==> src/rtl/instr_fetch_decode.sv <==
// Purpose : fetch ARM instruction words from imem, decode into opcode/operand fields and issue them.
// Latency : start -> imem_req 1 cycle; ack in FETCH -> issue_valid 2 cycles later.
// Backpressure: issue fields are held while issue_ready=0; fetch waits with no timeout for imem_ack.
//
// Ports:
//   clk, rst                 single clock, synchronous active-high reset
//   start                    one-cycle pulse, leaves IDLE
//   imem_req/addr/ack/data   single-outstanding instruction read (addr = pc)
//   issue_valid/ready        valid/ready handshake toward the execute core
//   opcode, oprand1..3       decoded fields, forced to zero whenever issue_valid=0
//   halted, illegal          HALT reached; illegal marks an unrecognised opcode class
//   retired                  count of issued instructions (wraps modulo 2^32)
module instr_fetch_decode #(
    parameter logic [31:0] RESET_PC = 32'h0000_0000
) (
    input  logic        clk,
    input  logic        rst,
    input  logic        start,
    output logic        imem_req,
    output logic [31:0] imem_addr,
    input  logic        imem_ack,
    input  logic [31:0] imem_data,
    output logic        issue_valid,
    input  logic        issue_ready,
    output logic [31:0] opcode,
    output logic [31:0] oprand1,
    output logic [31:0] oprand2,
    output logic [31:0] oprand3,
    output logic        halted,
    output logic        illegal,
    output logic [31:0] retired
);

    typedef enum logic [2:0] {
        S_IDLE, S_FETCH, S_WAIT, S_DECODE, S_ISSUE, S_HALT
    } state_t;

    state_t      r_state;
    logic [31:0] r_pc;
    logic [31:0] r_instr;
    logic [31:0] r_retired;
    logic        r_imem_req;
    logic        r_issue_valid;
    logic        r_halted;
    logic        r_illegal;
    logic [31:0] r_opcode;
    logic [31:0] r_oprand1;
    logic [31:0] r_oprand2;
    logic [31:0] r_oprand3;

    logic [11:0] w_class;
    logic        w_dp;
    logic        w_ls;
    logic        w_svc;
    logic [31:0] w_op1;
    logic [31:0] w_op2;
    logic [31:0] w_op3;

    // Decode of the captured word; only consumed in DECODE (fields) and ISSUE (svc check).
    always_comb begin
        w_class = r_instr[31:20];
        w_dp    = 1'b0;
        w_ls    = 1'b0;
        w_svc   = 1'b0;
        w_op1   = 32'd0;
        w_op2   = 32'd0;
        w_op3   = 32'd0;
        case (w_class)
            12'hE1A, 12'hE3A, 12'hE04, 12'hE24, 12'hE08,
            12'hE28, 12'hE00, 12'hE20, 12'hE18, 12'hE38: w_dp  = 1'b1;
            12'hE59, 12'hE58, 12'hE78, 12'hE52, 12'hE49: w_ls  = 1'b1;
            12'hEF0:                                      w_svc = 1'b1;
            default: ;
        endcase
        if (w_dp) begin
            w_op1 = {28'd0, r_instr[15:12]};
            // bit 25 selects the 8-bit immediate form; no rotation is applied
            w_op2 = r_instr[25] ? {24'd0, r_instr[7:0]} : {28'd0, r_instr[3:0]};
        end else if (w_ls) begin
            w_op1 = {28'd0, r_instr[15:12]};
            w_op2 = {28'd0, r_instr[19:16]};
            // bit 25 set means register offset, otherwise the 12-bit immediate
            w_op3 = r_instr[25] ? {28'd0, r_instr[3:0]} : {20'd0, r_instr[11:0]};
        end else if (w_svc) begin
            w_op1 = {8'd0, r_instr[23:0]};
        end
    end

    always_ff @(posedge clk) begin
        if (rst) begin
            r_state       <= S_IDLE;
            r_pc          <= RESET_PC;
            r_instr       <= 32'd0;
            r_retired     <= 32'd0;
            r_imem_req    <= 1'b0;
            r_issue_valid <= 1'b0;
            r_halted      <= 1'b0;
            r_illegal     <= 1'b0;
            r_opcode      <= 32'd0;
            r_oprand1     <= 32'd0;
            r_oprand2     <= 32'd0;
            r_oprand3     <= 32'd0;
        end else begin
            case (r_state)
                S_IDLE: begin
                    if (start) begin
                        r_state    <= S_FETCH;
                        r_imem_req <= 1'b1;
                    end
                end
                S_FETCH: begin
                    // request is a single-cycle pulse regardless of ack
                    r_imem_req <= 1'b0;
                    if (imem_ack) begin
                        r_instr <= imem_data;
                        r_state <= S_DECODE;
                    end else begin
                        r_state <= S_WAIT;
                    end
                end
                S_WAIT: begin
                    if (imem_ack) begin
                        r_instr <= imem_data;
                        r_state <= S_DECODE;
                    end
                end
                S_DECODE: begin
                    if (w_dp || w_ls || w_svc) begin
                        r_state       <= S_ISSUE;
                        r_issue_valid <= 1'b1;
                        r_opcode      <= {20'd0, w_class};
                        r_oprand1     <= w_op1;
                        r_oprand2     <= w_op2;
                        r_oprand3     <= w_op3;
                    end else begin
                        r_state   <= S_HALT;
                        r_halted  <= 1'b1;
                        r_illegal <= 1'b1;
                    end
                end
                S_ISSUE: begin
                    if (issue_ready) begin
                        // fields return to the all-zero no-op as soon as valid drops
                        r_issue_valid <= 1'b0;
                        r_opcode      <= 32'd0;
                        r_oprand1     <= 32'd0;
                        r_oprand2     <= 32'd0;
                        r_oprand3     <= 32'd0;
                        r_retired     <= r_retired + 32'd1;
                        r_pc          <= r_pc + 32'd4;
                        if (w_svc) begin
                            r_state  <= S_HALT;
                            r_halted <= 1'b1;
                        end else begin
                            r_state    <= S_FETCH;
                            r_imem_req <= 1'b1;
                        end
                    end
                end
                S_HALT: ;
                default: r_state <= S_IDLE;
            endcase
        end
    end

    assign imem_req    = r_imem_req;
    assign imem_addr   = r_pc;
    assign issue_valid = r_issue_valid;
    assign opcode      = r_opcode;
    assign oprand1     = r_oprand1;
    assign oprand2     = r_oprand2;
    assign oprand3     = r_oprand3;
    assign halted      = r_halted;
    assign illegal     = r_illegal;
    assign retired     = r_retired;

endmodule

==> config.mk <==
export PLATFORM = asap7
export DESIGN_NAME = instr_fetch_decode
export DESIGN_NICKNAME = d
export VERILOG_FILES = /design/src/rtl/instr_fetch_decode.sv
export SDC_FILE = /design/constraint.sdc
export NUM_CORES = 1
export LEC_CHECK = 0
export ABC_AREA = 0
export BUFFER_PORTS_ARGS = -buffer_cell BUFx3_ASAP7_75t_R
export CAP_MARGIN = 10
export CORE_ASPECT_RATIO = 0.8
export CORE_MARGIN = 1.2
export CORE_UTILIZATION = 45
export CORNER = TC
export CTS_BUF_LIST = BUFx8_ASAP7_75t_R
export DETAILED_ROUTE_END_ITERATION = 10
export PLACE_DENSITY = 0.75
export SLEW_MARGIN = 20
export SYNTH_ARGS = -nofsm -noshare
export SYNTH_HDL_FRONTEND = slang
export SYNTH_SLANG_ARGS = --single-unit
export TNS_END_PERCENT = 50
==> constraint.sdc <==
# times in ps, capacitances in fF
create_clock -name clk -period 880 [get_ports clk]
set_input_delay 132 -clock clk [delete_from_list [all_inputs] [get_ports clk]]
set_output_delay 132 -clock clk [all_outputs]
set_load 5 [all_outputs]
; ---- Word-level counts from Yosys, hierarchy flattened
; Cells that the tools add are included.
[totals]
reg_bits = 231
input_bits = 37
out_inout_bits = 196
wordCells = 98
[op_classes]
n_addsub = 2
eq_ne = 28
n_mux = 39
bitwise = 2
n_reduce_logical = 15
[ops]
columns = op, n
row1 = $pmux W32 S2, 4
row2 = $eq A12 B12 Y1 const B, 16
row3 = $mux W32, 5
row4 = $mux W24, 3
row5 = $mux W12, 3
row6 = $add A32 B1 Y32 const B, 1
row7 = $add A32 B3 Y32 const B, 1
row8 = $pmux W3 S6, 1
row9 = $mux W8, 2
row10 = $ne A2 B2 Y1 const B, 7
row11 = $mux W1, 13
row12 = $mux W3, 4
row13 = $reduce_and A4 Y1, 3
row14 = $reduce_or A10 Y1, 1
row15 = $eq A3 B2 Y1 const B, 2
row16 = $eq A3 B3 Y1 const B, 2
row17 = $reduce_and A2 Y1, 3
row18 = $reduce_or A5 Y1, 1
row19 = $mux W4, 1
row20 = $pmux W1 S2, 2
row21 = $eq A3 B1 Y1 const B, 1
row22 = $logic_not A3 Y1, 1
row23 = $pmux W1 S3, 1
row24 = $reduce_and A3 Y1, 1
row25 = other kinds (5), 7

; ---- Longest topological paths before layout
; Gate-level depths: netlist of the first run.
[depth]
ltp_word = 7
depth_mapped = 9
depth_no_buf = 6

; ---- Least setup slack after synthesis of the first run
; Ideal clock, no wire load.
[synth_timing]
kind = input-to-reg
from = input issue_ready
to = register r_retired[31] (netlist: retired[31])
arrival_ps = 370.8
required_time_ps = 865.1
setup_slack_ps = 494.3
path_stages = 8
path_buffers = 2
cell_sequence = INVx1 > OR5x1 > BUFx3 > OR5x1 > BUFx3 > OR5x1 > XNOR2x1 > AND2x4
[synth_between]
elab_chain_len = 1
[synth_lines]
columns = element, line_no
row1 = start: declaration, 24  ; input logic issue_ready,
row2 = $reduce_and A2 Y1 (no line), -
row3 = end signal: assignment, 149  ; r_retired <= r_retired + 32'd1;
row4 = end: declaration, 41  ; logic [31:0] r_retired;
; No other way between the ends.
; A chain may end at the register's enable or synchronous reset.

; ---- Worst setup path after layout of the first run
[layout_timing]
from = register r_state[1]
to = register r_pc[29] (netlist: imem_addr[29])
[layout_between]
elab_chain_len = 2
[layout_lines]
columns = element, line_no
row1 = start: declaration, 38  ; state_t r_state;
row2 = start signal: assignment, 91  ; r_state <= S_IDLE;
row3 = start signal: assignment, 107  ; r_state <= S_FETCH;
row4 = start signal: assignment, 116  ; r_state <= S_DECODE;
row5 = $eq A3 B3 Y1, 104  ; case (r_state)
row6 = $reduce_and A2 Y1 (no line), -
row7 = end signal: assignment, 150  ; r_pc <= r_pc + 32'd4;
row8 = end: declaration, 39  ; logic [31:0] r_pc;
; No other way between the ends.

==> results of run 1 <==
## stage by stage
stage | std cells | util (%) | total power, mW
6_report | 1150 | 52.4 | 0.544
5_1_grt | 1150 | 52.4 | 0.559
4_1_cts | 1150 | 52.4 | 0.545
3_5_place_dp | 1118 | 50.1 | 0.381
3_3_place_gp | 1118 | 50.1 | 0.380
2_1_floorplan | 988 | - | 0.373
## state kept, by name, summed over array words and instances (netlist names)
| name | flops |
|---|---|
| r_instr | 32 |
| illegal | 1 |
| imem_addr | 30 |
| retired | 32 |
| halted | 1 |
| oprand3 | 12 |
| oprand2 | 8 |
| opcode | 12 |
| issue_valid | 1 |
| imem_req | 1 |
| r_state | 3 |
| oprand1 | 20 |
## how the worst max path moves through the flow
stage	start	end	slack, ps	depth (start not counted)
2_1_floorplan	issue_ready	retired[31]$_SDFFE_PP0P_	494	8
3_3_place_gp	issue_ready	imem_addr[29]$_SDFFE_PP0P_	417	7
3_5_place_dp	issue_ready	imem_addr[29]$_SDFFE_PP0P_	414	7
4_1_cts	r_state[1]$_SDFFE_PP0P_	imem_addr[29]$_SDFFE_PP0P_	471	6
5_1_grt	r_state[1]$_SDFFE_PP0P_	imem_addr[29]$_SDFFE_PP0P_	460	6
6_report	r_state[1]$_SDFFE_PP0P_	imem_addr[29]$_SDFFE_PP0P_	471	6
## cell type report
| type | count | share of cell area [%] |
|---|---|---|
| clock buffer | 19 | 2.65 |
| clock inverter | 13 | 1.74 |
| inverter | 149 | 5.22 |
| multi-input combinational | 478 | 38.7 |
| sequential | 153 | 35.6 |
| tap | 102 | 2.37 |
| tie | 78 | 2.72 |
| timing repair buffer | 158 | 11.0 |
## where the power goes
part           internal, mW  leakage (nW)  switching (mW)  total (mW)
sequential            0.236          33.7          0.0229       0.259
combinational        0.0480          83.9          0.0665       0.115
clock                0.0821          6.20          0.0878       0.170
total                 0.366           124           0.177       0.544
## cell families after synthesis
logic type             Yosys count
AO/OA/AOI/OAI                  109
XOR/XNOR                        29
buffers and inverters          279
flip-flops                     153
other                            1
AND/OR/NAND/NOR                340
## worst max-delay path: cells and delay by family, from the launching register on
family / cells / cell delay (ps)
xor+xnor: 1 / 32
simple gates: 5 / 280
flops: 1 / 81
## placed cells by master, fill, tap and decap left out, types with 2 or more instances in the layout
cell	instances
AND2x4	2
BUFx8	19
OAI21x1	14
OR2x2	20
INVx2	2
AND3x1	52
NOR2x1	15
AND5x1	2
XNOR2x1	4
OR5x1	11
CKINVDCx5p33	2
BUFx3	158
AOI211x1	4
OR3x1	67
INVx1	148
OA21x2	12
OR4x1	44
XNOR2x2	24
INVx5	4
OA211x2	39
AOI21x1	7
INVx6	2
AO32x1	9
CKINVDCx6p67	2
NAND2x1	88
TIELOx1	78
DFFHQNx1	153
AND2x2	32
AND4x1	4
AO22x1	4
AO21x1	16
## per-layer routing
| layer | track usage, % | vias to the layer above |
|---|---|---|
| M5 | 2.80 | 0 |
| M2 | 19.7 | 3976 |
| M7 | 0 | - |
| M1 | - | 3064 |
| M6 | 0 | 0 |
| M3 | 14.5 | 515 |
| M4 | 3.39 | 157 |
==> summary.md, run 1 <==
| Metric | Value |
|---|---|
| Synth warn | 1 |
| Top achievable clock speed | 2.44 GHz |
| CP dominant cell by count | OR5x1 |
| CTS tree | built |
| Initial Util | 45.7% |
| GRT Util Overall | 8.20% |
| Top_reg_cell synth | DFFHQNx1 |
| R2R Setup Slk | 471 ps |
| Max_slew headroom | 30.1% |
| Worst reg2reg path depth | 6 |
| Cell area after layout | 125 um^2 |
| Setup_tns | 0 ps |
| Main combinational cell family by area after synthesis | simple AND/OR/NAND/NOR gates |
| Largest net degree at the start of global routing | 86 |
| Leak | 124 nW |
| XOR/XNOR Fraction of Synth Area | 4.30% |
| Post-synthesis compound-gate area fraction | 11.6% |
| Number of max-cap violations | 0 |
| Adder-cell share of the synthesized area | 0% |
| Most instantiated library cell after synthesis | DFFHQNx1 |
| Final slew viol count | 0 |
| Worst Min Path Start | illegal$_SDFFE_PP0P_ |
| Tmin final | 409 ps |
| DRT Pass-1 Iters | 4 |
| Fin crit share | 46.5% |
| Chip width | 19.8 um |
| Storage cell area | 44.6 um^2 |
| Clock Root Buffer | BUFx8 |
| RR Endpoint | imem_addr[29]$_SDFFE_PP0P_ |
| H-tree depth | 4 |
| Post-route ant nets | 0 |
| Syn Std Cell Area | 109 um^2 |
| Ratio of cells with drive above 1 in the final layout | 30.9% |
| IO Port Bufs | 154 |
| DRT Wirelength | 2230 um |
| Number of core rows | 51 |
| Clock Latency Late Sink | 65 ps |
| Post-synth top area share | 40.8% |
| Worst R2R Start | r_state[1]$_SDFFE_PP0P_ |
| Worst hold path type | flip-flop to flip-flop |
| Dpl ws | 414 ps |
| Final setup fails | 0 |
| Via count | 7712 |
| Async S/R FF share, synth | 0% |
| Post-synth cell types | 35 |
| Residual DRC | 0 |
| Setup ws final | 471 ps |
| Total core area | 239 um^2 |
| Final Hold Vio Count | 0 |
| Routed WL per cell | 1.94 um |
| Area contributors post-synth | DFFHQNx1 41%, BUFx2 8.1%, NAND2x1 7.0%, INVx1 6.0%, OR3x1 5.4% |
| Cell Chain, Critical Path | NAND2x2 > OR5x1 > OR5x1 > OR5x1 > XNOR2x2 > AND2x2 |
| WL M3 | 962 um |
| Die Area | 324 um^2 |
| Req. time, crit path | 932 ps |
| Fillers | 1252 |
| Synthesized area per cell | 0.120 um^2 |
| Mapped Cells | 911 |
| Wire length on M2 | 899 um |
| Clock sink count | 153 |
| Number of global-route vias before repair | 6997 |
| I/O Pins | 233 |
| Dominant cell type by area after synthesis | DFFHQNx1 |
| Uppermost layer routed | M5 |
| Hold_buf cts | 0 |
| Setup CP Type | flip-flop to flip-flop |
| Chip Height | 16.3 um |
| Most instantiated cells after synthesis | 153 x DFFHQNx1, 149 x INVx1, 122 x BUFx2 |
| Worst clock skew | 5.00 ps |
| Yosys reg bits | 153 |
| RSZ-0062 raised after global routing | no |
| Synth-to-Final Area Change | 14.6% |
| Hold path endpoint | illegal$_SDFFE_PP0P_ |
| Outcome | completed |
| Slowest CP cell | OR5x1 |
| Final GP Congestion | 0.549 |
| Maximum VDD drop | 0.00119 V |
| CP Launch Type | flip-flop |
| Final HPWL DP | 1630 um |
| CP arrival | 462 ps |
| Crit path max fanout | 13 |
| WHS | 55.2 ps |
| CTS Buf Count | 17 |
| Area of the multi-input gates | 48.5 um^2 |
| Hold Crit Depth | 1 |
| CP endpoint kind | flip-flop |
| CP peak stage delay | 89 ps |
| Area after DPL | 120 um^2 |
| Sequential fraction of the synthesis area | 40.8% |
| Simple-Gate Fraction of Synth Area | 28.5% |
| Worst-path clk slew | 18 ps |
| Global route overflow | 0 |
| Setup bufs post-CTS | 0 |
| DR WL M4 | 237 um |
| Number of cells upsized or downsized after cts | 0 |
| Worst-Margin Slew | 224 ps |
| CTS Buffer Depth | 2 |
| Nets@finish | 1072 |
| Routed vias/inst | 6.71 |
| PD cells | 4340 nW/um^2 |
| ANT cells | 0 |
| Iter 0 DRT Violations | 172 |
| First-pass GRT wire length | 3460 um |
Power figures use the tool's default switching activity.
==> run 2: changes to the inputs <==
==> constraint.sdc (replaced) <==
# times in ps, capacitances in fF
create_clock -name clk -period 390 [get_ports clk]
set_input_delay 58.5 -clock clk [delete_from_list [all_inputs] [get_ports clk]]
set_output_delay 58.5 -clock clk [all_outputs]
set_load 5 [all_outputs]
==> run 2 against run 1 <==
  * Critical path depth stayed put
  * Wire length is 0.72% higher
  * Power is 120% higher
  * Highest routed layer unchanged
  * Largest power group unchanged
  * Via count is 0.56% lower
  * Critical path type unchanged
==> summary.md, run 2 (synthesis results as in run 1) <==
| Metric | Value |
|---|---|
| Outcome | completed |
| Final Hold Vio Count | 0 (unchanged) |
| CP arrival | 420 ps (-42 ps) |
| Final HPWL DP | 1680 um (+2.7%) |
| Setup CP Type | flip-flop to flip-flop |
| Initial Util | 45.7% (unchanged) |
| Dpl ws | 20.0 ps (-394 ps) |
| Setup bufs post-CTS | 0 (unchanged) |
| Nets@finish | 1087 (+1.4%) |
| Number of global-route vias before repair | 7090 (+1.3%) |
| Synth-to-Final Area Change | 15.0% |
| Cell area after layout | 126 um^2 (+0.42%) |
| CTS Buffer Depth | 2 (unchanged) |
| Cell Chain, Critical Path | OR3x1 > OR4x1 > OR5x1 > OR5x1 > XNOR2x2 > AND2x2 |
| Residual DRC | 0 (unchanged) |
| Die Area | 324 um^2 (unchanged) |
| Setup ws final | 20.3 ps (-450 ps) |
| Area after DPL | 121 um^2 (+1.2%) |
| Largest net degree at the start of global routing | 70 (-19%) |
| Number of max-cap violations | 0 (unchanged) |
| CTS tree | built |
| CP Launch Type | flip-flop |
| Setup_tns | 0 ps (unchanged) |
| Number of cells upsized or downsized after cts | 0 (unchanged) |
| RSZ-0062 raised after global routing | no |
| CP dominant cell by count | OR5x1 |
| Max_slew headroom | 42.9% (+13 points) |
| CTS Buf Count | 17 (unchanged) |
| Worst hold path type | input port to flip-flop |
| Routed vias/inst | 6.59 (-1.8%) |
| Worst clock skew | 4.43 ps (-0.565 ps) |
| PD cells | 9640 nW/um^2 (+120%) |
| Clock Latency Late Sink | 64 ps (about the same) |
| Post-layout utilization of the core | 52.6% (+0.22 points) |
| DR WL M4 | 224 um (-5.5%) |
| Final slew viol count | 0 (unchanged) |
| Iter 0 DRT Violations | 232 (+35%) |
| H-tree depth | 4 (unchanged) |
| GRT Util Overall | 8.19% (-0.012 points) |
| Routed WL per cell | 1.93 um (-0.49%) |
| CP peak stage delay | 80 ps (-9 ps) |
| DRT Wirelength | 2240 um (+0.72%) |
| Slowest CP cell | OR5x1 |
| Number of core rows | 51 (unchanged) |
| Power Total | 1.21 mW (+120%) |
| Most frequent cells in the layout | 170 x BUFx3, 153 x DFFHQNx1, 149 x INVx1 |
| Wire length on M2 | 933 um (+3.8%) |
| Global route overflow | 0 (unchanged) |
| Maximum VDD drop | 0.00331 V (+180%) |
| Fin crit share | 94.8% (+48 points) |
| Worst-Margin Slew | 183 ps (-40.9 ps) |
| Final GP Congestion | 0.555 (+1.0%) |
| Tmin final | 370 ps (-39.7 ps) |
| Hold_buf cts | 0 (unchanged) |
| Chip Height | 16.3 um (unchanged) |
| Via count | 7669 (-0.56%) |
| Most common cell after layout, fill and taps aside | BUFx3 |
| CP endpoint kind | flip-flop |
| Worst-path clk slew | 20 ps (+2 ps) |
| Clock sink count | 153 (unchanged) |
| Chip width | 19.8 um (unchanged) |
| Final setup fails | 0 (unchanged) |
| Req. time, crit path | 440 ps (-492 ps) |
| IO Port Bufs | 154 (unchanged) |
| Post-route ant nets | 0 (unchanged) |
| ANT cells | 0 (unchanged) |
| Total core area | 239 um^2 (unchanged) |
| Top achievable clock speed | 2.70 GHz (+11%) |
| I/O Pins | 233 (unchanged) |
| Crit path max fanout | 11 (-2) |
| DRT Pass-1 Iters | 4 (unchanged) |
| Leak | 126 nW (+2.1%) |
| Ratio of cells with drive above 1 in the final layout | 31.7% (+0.82 points) |
| Clock Root Buffer | BUFx8 |
| First-pass GRT wire length | 3450 um (-0.20%) |
| WL M3 | 949 um (-1.4%) |
==> run 2: stage by stage <==
stage | cells | hold slack, ps
2_1_floorplan | 988 | 52.3
3_3_place_gp | 1133 | 54.0
3_5_place_dp | 1133 | 55.0
4_1_cts | 1164 | 21.7
5_1_grt | 1164 | 19.4
6_report | 1164 | 23.1
==> run 2: layer usage <==
layer	global-route usage, %	part of all wire [%]	up-vias
M5	3.05	6.0	0
M3	14.4	42	463
M7	0	0	-
M2	19.3	42	3956
M1	-	-	3092
M4	3.69	10	158
M6	0	0	0
==> run 2: report_power, final <==
| group | total [mW] | internal [mW] | switching [mW] |
|---|---|---|---|
| combinational | 0.275 | 0.114 | 0.160 |
| sequential | 0.577 | 0.534 | 0.0438 |
| clock | 0.361 | 0.174 | 0.188 |
| total | 1.21 | 0.821 | 0.392 |
==> run 2: worst paths after layout <==
check                            startpoint                         end  slack, ps  cells past startpoint
hold / removal                imem_data[11]    r_instr[11]$_SDFFE_PP0P_         23                      2
setup reg to reg  imem_addr[5]$_SDFFE_PP0P_  imem_addr[29]$_SDFFE_PP0P_         20                      6
hold reg to reg        illegal$_SDFFE_PP0P_        illegal$_SDFFE_PP0P_         55                      1
setup / recovery  imem_addr[5]$_SDFFE_PP0P_  imem_addr[29]$_SDFFE_PP0P_         20                      6
==> run 2: cell type report <==
| cell class | instances | area, um^2 |
|---|---|---|
| Fill cell | 1303 | 114 |
| Inverter | 149 | 6.55 |
| Sequential cell | 153 | 44.6 |
| Tie cell | 78 | 3.41 |
| Timing Repair Buffer | 173 | 15.3 |
| Clock buffer | 18 | 3.15 |
| Multi-Input combinational cell | 478 | 48.5 |
| Tap cell | 102 | 2.97 |
| Clock inverter | 13 | 1.40 |
==> run 2: critical path, delay by kind of cell, from the launching register on <==
family	cells	cell delay, ps
and+or+nand+nor	5	260
DFF	1	64
xor gates and xnor gates	1	32
==> run 3: changes to the inputs <==
--- a/config.mk
+++ b/config.mk
@@ -6,7 +6,6 @@
 export NUM_CORES = 1
 export LEC_CHECK = 0
 export ABC_AREA = 0
-export BUFFER_PORTS_ARGS = -buffer_cell BUFx3_ASAP7_75t_R
 export CAP_MARGIN = 10
 export CORE_ASPECT_RATIO = 0.8
 export CORE_MARGIN = 1.2
@@ -14,7 +13,8 @@
 export CORNER = TC
 export CTS_BUF_LIST = BUFx8_ASAP7_75t_R
 export DETAILED_ROUTE_END_ITERATION = 10
-export PLACE_DENSITY = 0.75
+export DONT_BUFFER_PORTS = 1
+export PLACE_DENSITY = 0.68
 export SLEW_MARGIN = 20
 export SYNTH_ARGS = -nofsm -noshare
 export SYNTH_HDL_FRONTEND = slang
==> constraint.sdc (replaced) <==
# times in ps, capacitances in fF
create_clock -name clk -period 340 [get_ports clk]
set_input_delay 51 -clock clk [delete_from_list [all_inputs] [get_ports clk]]
set_output_delay 51 -clock clk [all_outputs]
set_load 5 [all_outputs]
==> run 3 against run 2 <==
  * Fmax up 11%
  * First-iteration DRC count down 28%
  * Sequential power up 14%
  * Die area unchanged
  * Critical path type unchanged
==> summary.md, run 3 (synthesis results as in run 1) <==
| Metric | Value |
|---|---|
| Outcome | completed |
| Max_slew headroom | 57.3% (+14 points) |
| CTS Buffer Depth | 2 (unchanged) |
| Cell Chain, Critical Path | BUFx3 > OA21x2 > OR5x1 > AO32x1 > BUFx6f > OR4x1 > NAND2x1 |
| CP arrival | 383 ps (-37 ps) |
| Ratio of cells with drive above 1 in the final layout | 26.9% (-4.8 points) |
| Routed WL per cell | 2.13 um (+11%) |
| Via count | 7577 (-1.2%) |
| CP peak stage delay | 72 ps (-8 ps) |
| CP endpoint kind | flip-flop |
| DRT Wirelength | 2340 um (+4.1%) |
| Setup ws final | 7.68 ps (-12.6 ps) |
| WP buf/inv | 2 (+2) |
| Worst-path clk slew | 17 ps (-3 ps) |
| Dpl ws | -10.8 ps (-30.8 ps) |
| Initial Util | 45.7% (unchanged) |
| Fin crit share | 97.7% (+2.9 points) |
| Clock sink count | 153 (unchanged) |
| Final slew viol count | 0 (unchanged) |
| Top delay family on crit path | simple AND/OR/NAND/NOR gates |
| DRT Pass-1 Iters | 4 (unchanged) |
| Nets@finish | 1019 (-6.3%) |
| Clock Root Buffer | BUFx8 |
| Post-route ant nets | 0 (unchanged) |
| Number of max-cap violations | 0 (unchanged) |
| WHS | 3.85 ps (-19.3 ps) |
| Leak | 113 nW (-11%) |
| Synth-to-Final Area Change | 9.02% |
| CP Launch Type | flip-flop |
| Number of core rows | 51 (unchanged) |
| Clock Latency Late Sink | 66 ps (+2 ps) |
| Worst R2R Start | r_instr[21]$_SDFFE_PP0P_ |
| Largest net degree at the start of global routing | 65 (-7.1%) |
| Slowest CP cell | DFFHQNx1 |
| Worst-Margin Slew | 137 ps (-46.0 ps) |
| RSZ-0062 raised after global routing | no |
| I/O Pins | 233 (unchanged) |
| Chip width | 19.8 um (unchanged) |
| CTS tree | built |
| Worst Min Path Start | rst |
| Residual DRC | 0 (unchanged) |
| Worst clock skew | 6.12 ps (+1.69 ps) |
| Routed vias/inst | 6.91 (+4.8%) |
| H-tree depth | 4 (unchanged) |
| Final HPWL DP | 1680 um (+0.42%) |
| Crit path max fanout | 35 (+24) |
| PD cells | 11500 nW/um^2 (+19%) |
| Chip Height | 16.3 um (unchanged) |
| Final GP Congestion | 0.545 (-1.8%) |
| Maximum VDD drop | 0.00344 V (+4.1%) |
| Die Area | 324 um^2 (unchanged) |
| Final setup fails | 0 (unchanged) |
| Number of global-route vias before repair | 6946 (-2.0%) |
| Power Total | 1.37 mW (+13%) |
| CTS Buf Count | 17 (unchanged) |
| Worst hold path type | input port to flip-flop |
| Top achievable clock speed | 3.01 GHz (+11%) |
| Setup CP Type | flip-flop to flip-flop |
| GRT Util Overall | 8.61% (+0.42 points) |
| Req. time, crit path | 390 ps (-50 ps) |
| ANT cells | 0 (unchanged) |
| Iter 0 DRT Violations | 168 (-28%) |
| Global route overflow | 0 (unchanged) |
| Tmin final | 332 ps (-37.4 ps) |
| Setup crit start | r_instr[21]$_SDFFE_PP0P_ |
| Most frequent cells in the layout | 152 x INVx1, 152 x DFFHQNx1, 88 x NAND2x1 |
| First-pass GRT wire length | 3540 um (+2.5%) |
| Post-layout utilization of the core | 49.8% (-2.8 points) |
| Final Hold Vio Count | 0 (unchanged) |
| IO Port Bufs | 0 (-100%) |
| Total core area | 239 um^2 (unchanged) |
-- run 3: cell types whose count changed in the layout (fill, tap and decap cells not counted), sizes merged --
cell / before / now
BUF: 191 / 122
INV: 161 / 164
CKINVDC: 1 / 0
-- run 3: what timing repair did --
item | 4_1_cts | 5_1_grt
setup endpoints to repair | 3 | 12
hold buffers | 32 | 3
setup buffers | 1 | 7
hold endpoints to repair | 53 | 3
gates resized for setup | 0 | 1
pin swaps | 1 | 5
-- run 3: metrics by stage --
stage	area (um^2)	setup TNS (ps)	std cells
after global routing	119	0	1097
after detailed placement	112	-24.9	1022
final	119	0	1097
after CTS	118	0	1087
after floorplan	113	0	988
after global placement	112	-13.2	1022
-- run 3: final cells by class --
class	instances	area [um^2]
multi-input combinational	478	48.5
tie	78	3.41
sequential	153	44.6
tap	102	2.97
clock inverter	15	1.08
inverter	149	6.55
fill	1311	120
timing repair buffer	105	9.20
clock buffer	17	2.97
-- run 3: final timing paths --
kind,end,slack (ps),depth (start not counted)
hold / removal,oprand1[0]$_SDFFE_PP0P_,4,2
setup / recovery,oprand1[6]$_SDFFE_PP0P_,8,7
hold reg to reg,illegal$_SDFFE_PP0P_,57,1
setup reg to reg,oprand1[6]$_SDFFE_PP0P_,8,7
-- run 3: power by group --
part	internal [mW]	leakage (nW)	total, mW	switching (mW)
combinational	0.131	73.6	0.319	0.188
clock	0.185	5.18	0.392	0.207
sequential	0.613	33.7	0.658	0.0453
-- run 3: layer usage --
layer	GRT usage [%]	vias to the layer above	wire, um
M2	19.3	3926	904
M5	3.28	0	144
M7	0	-	0
M4	4.62	166	294
M3	15.3	526	991
M6	0	0	0
M1	-	2959	-
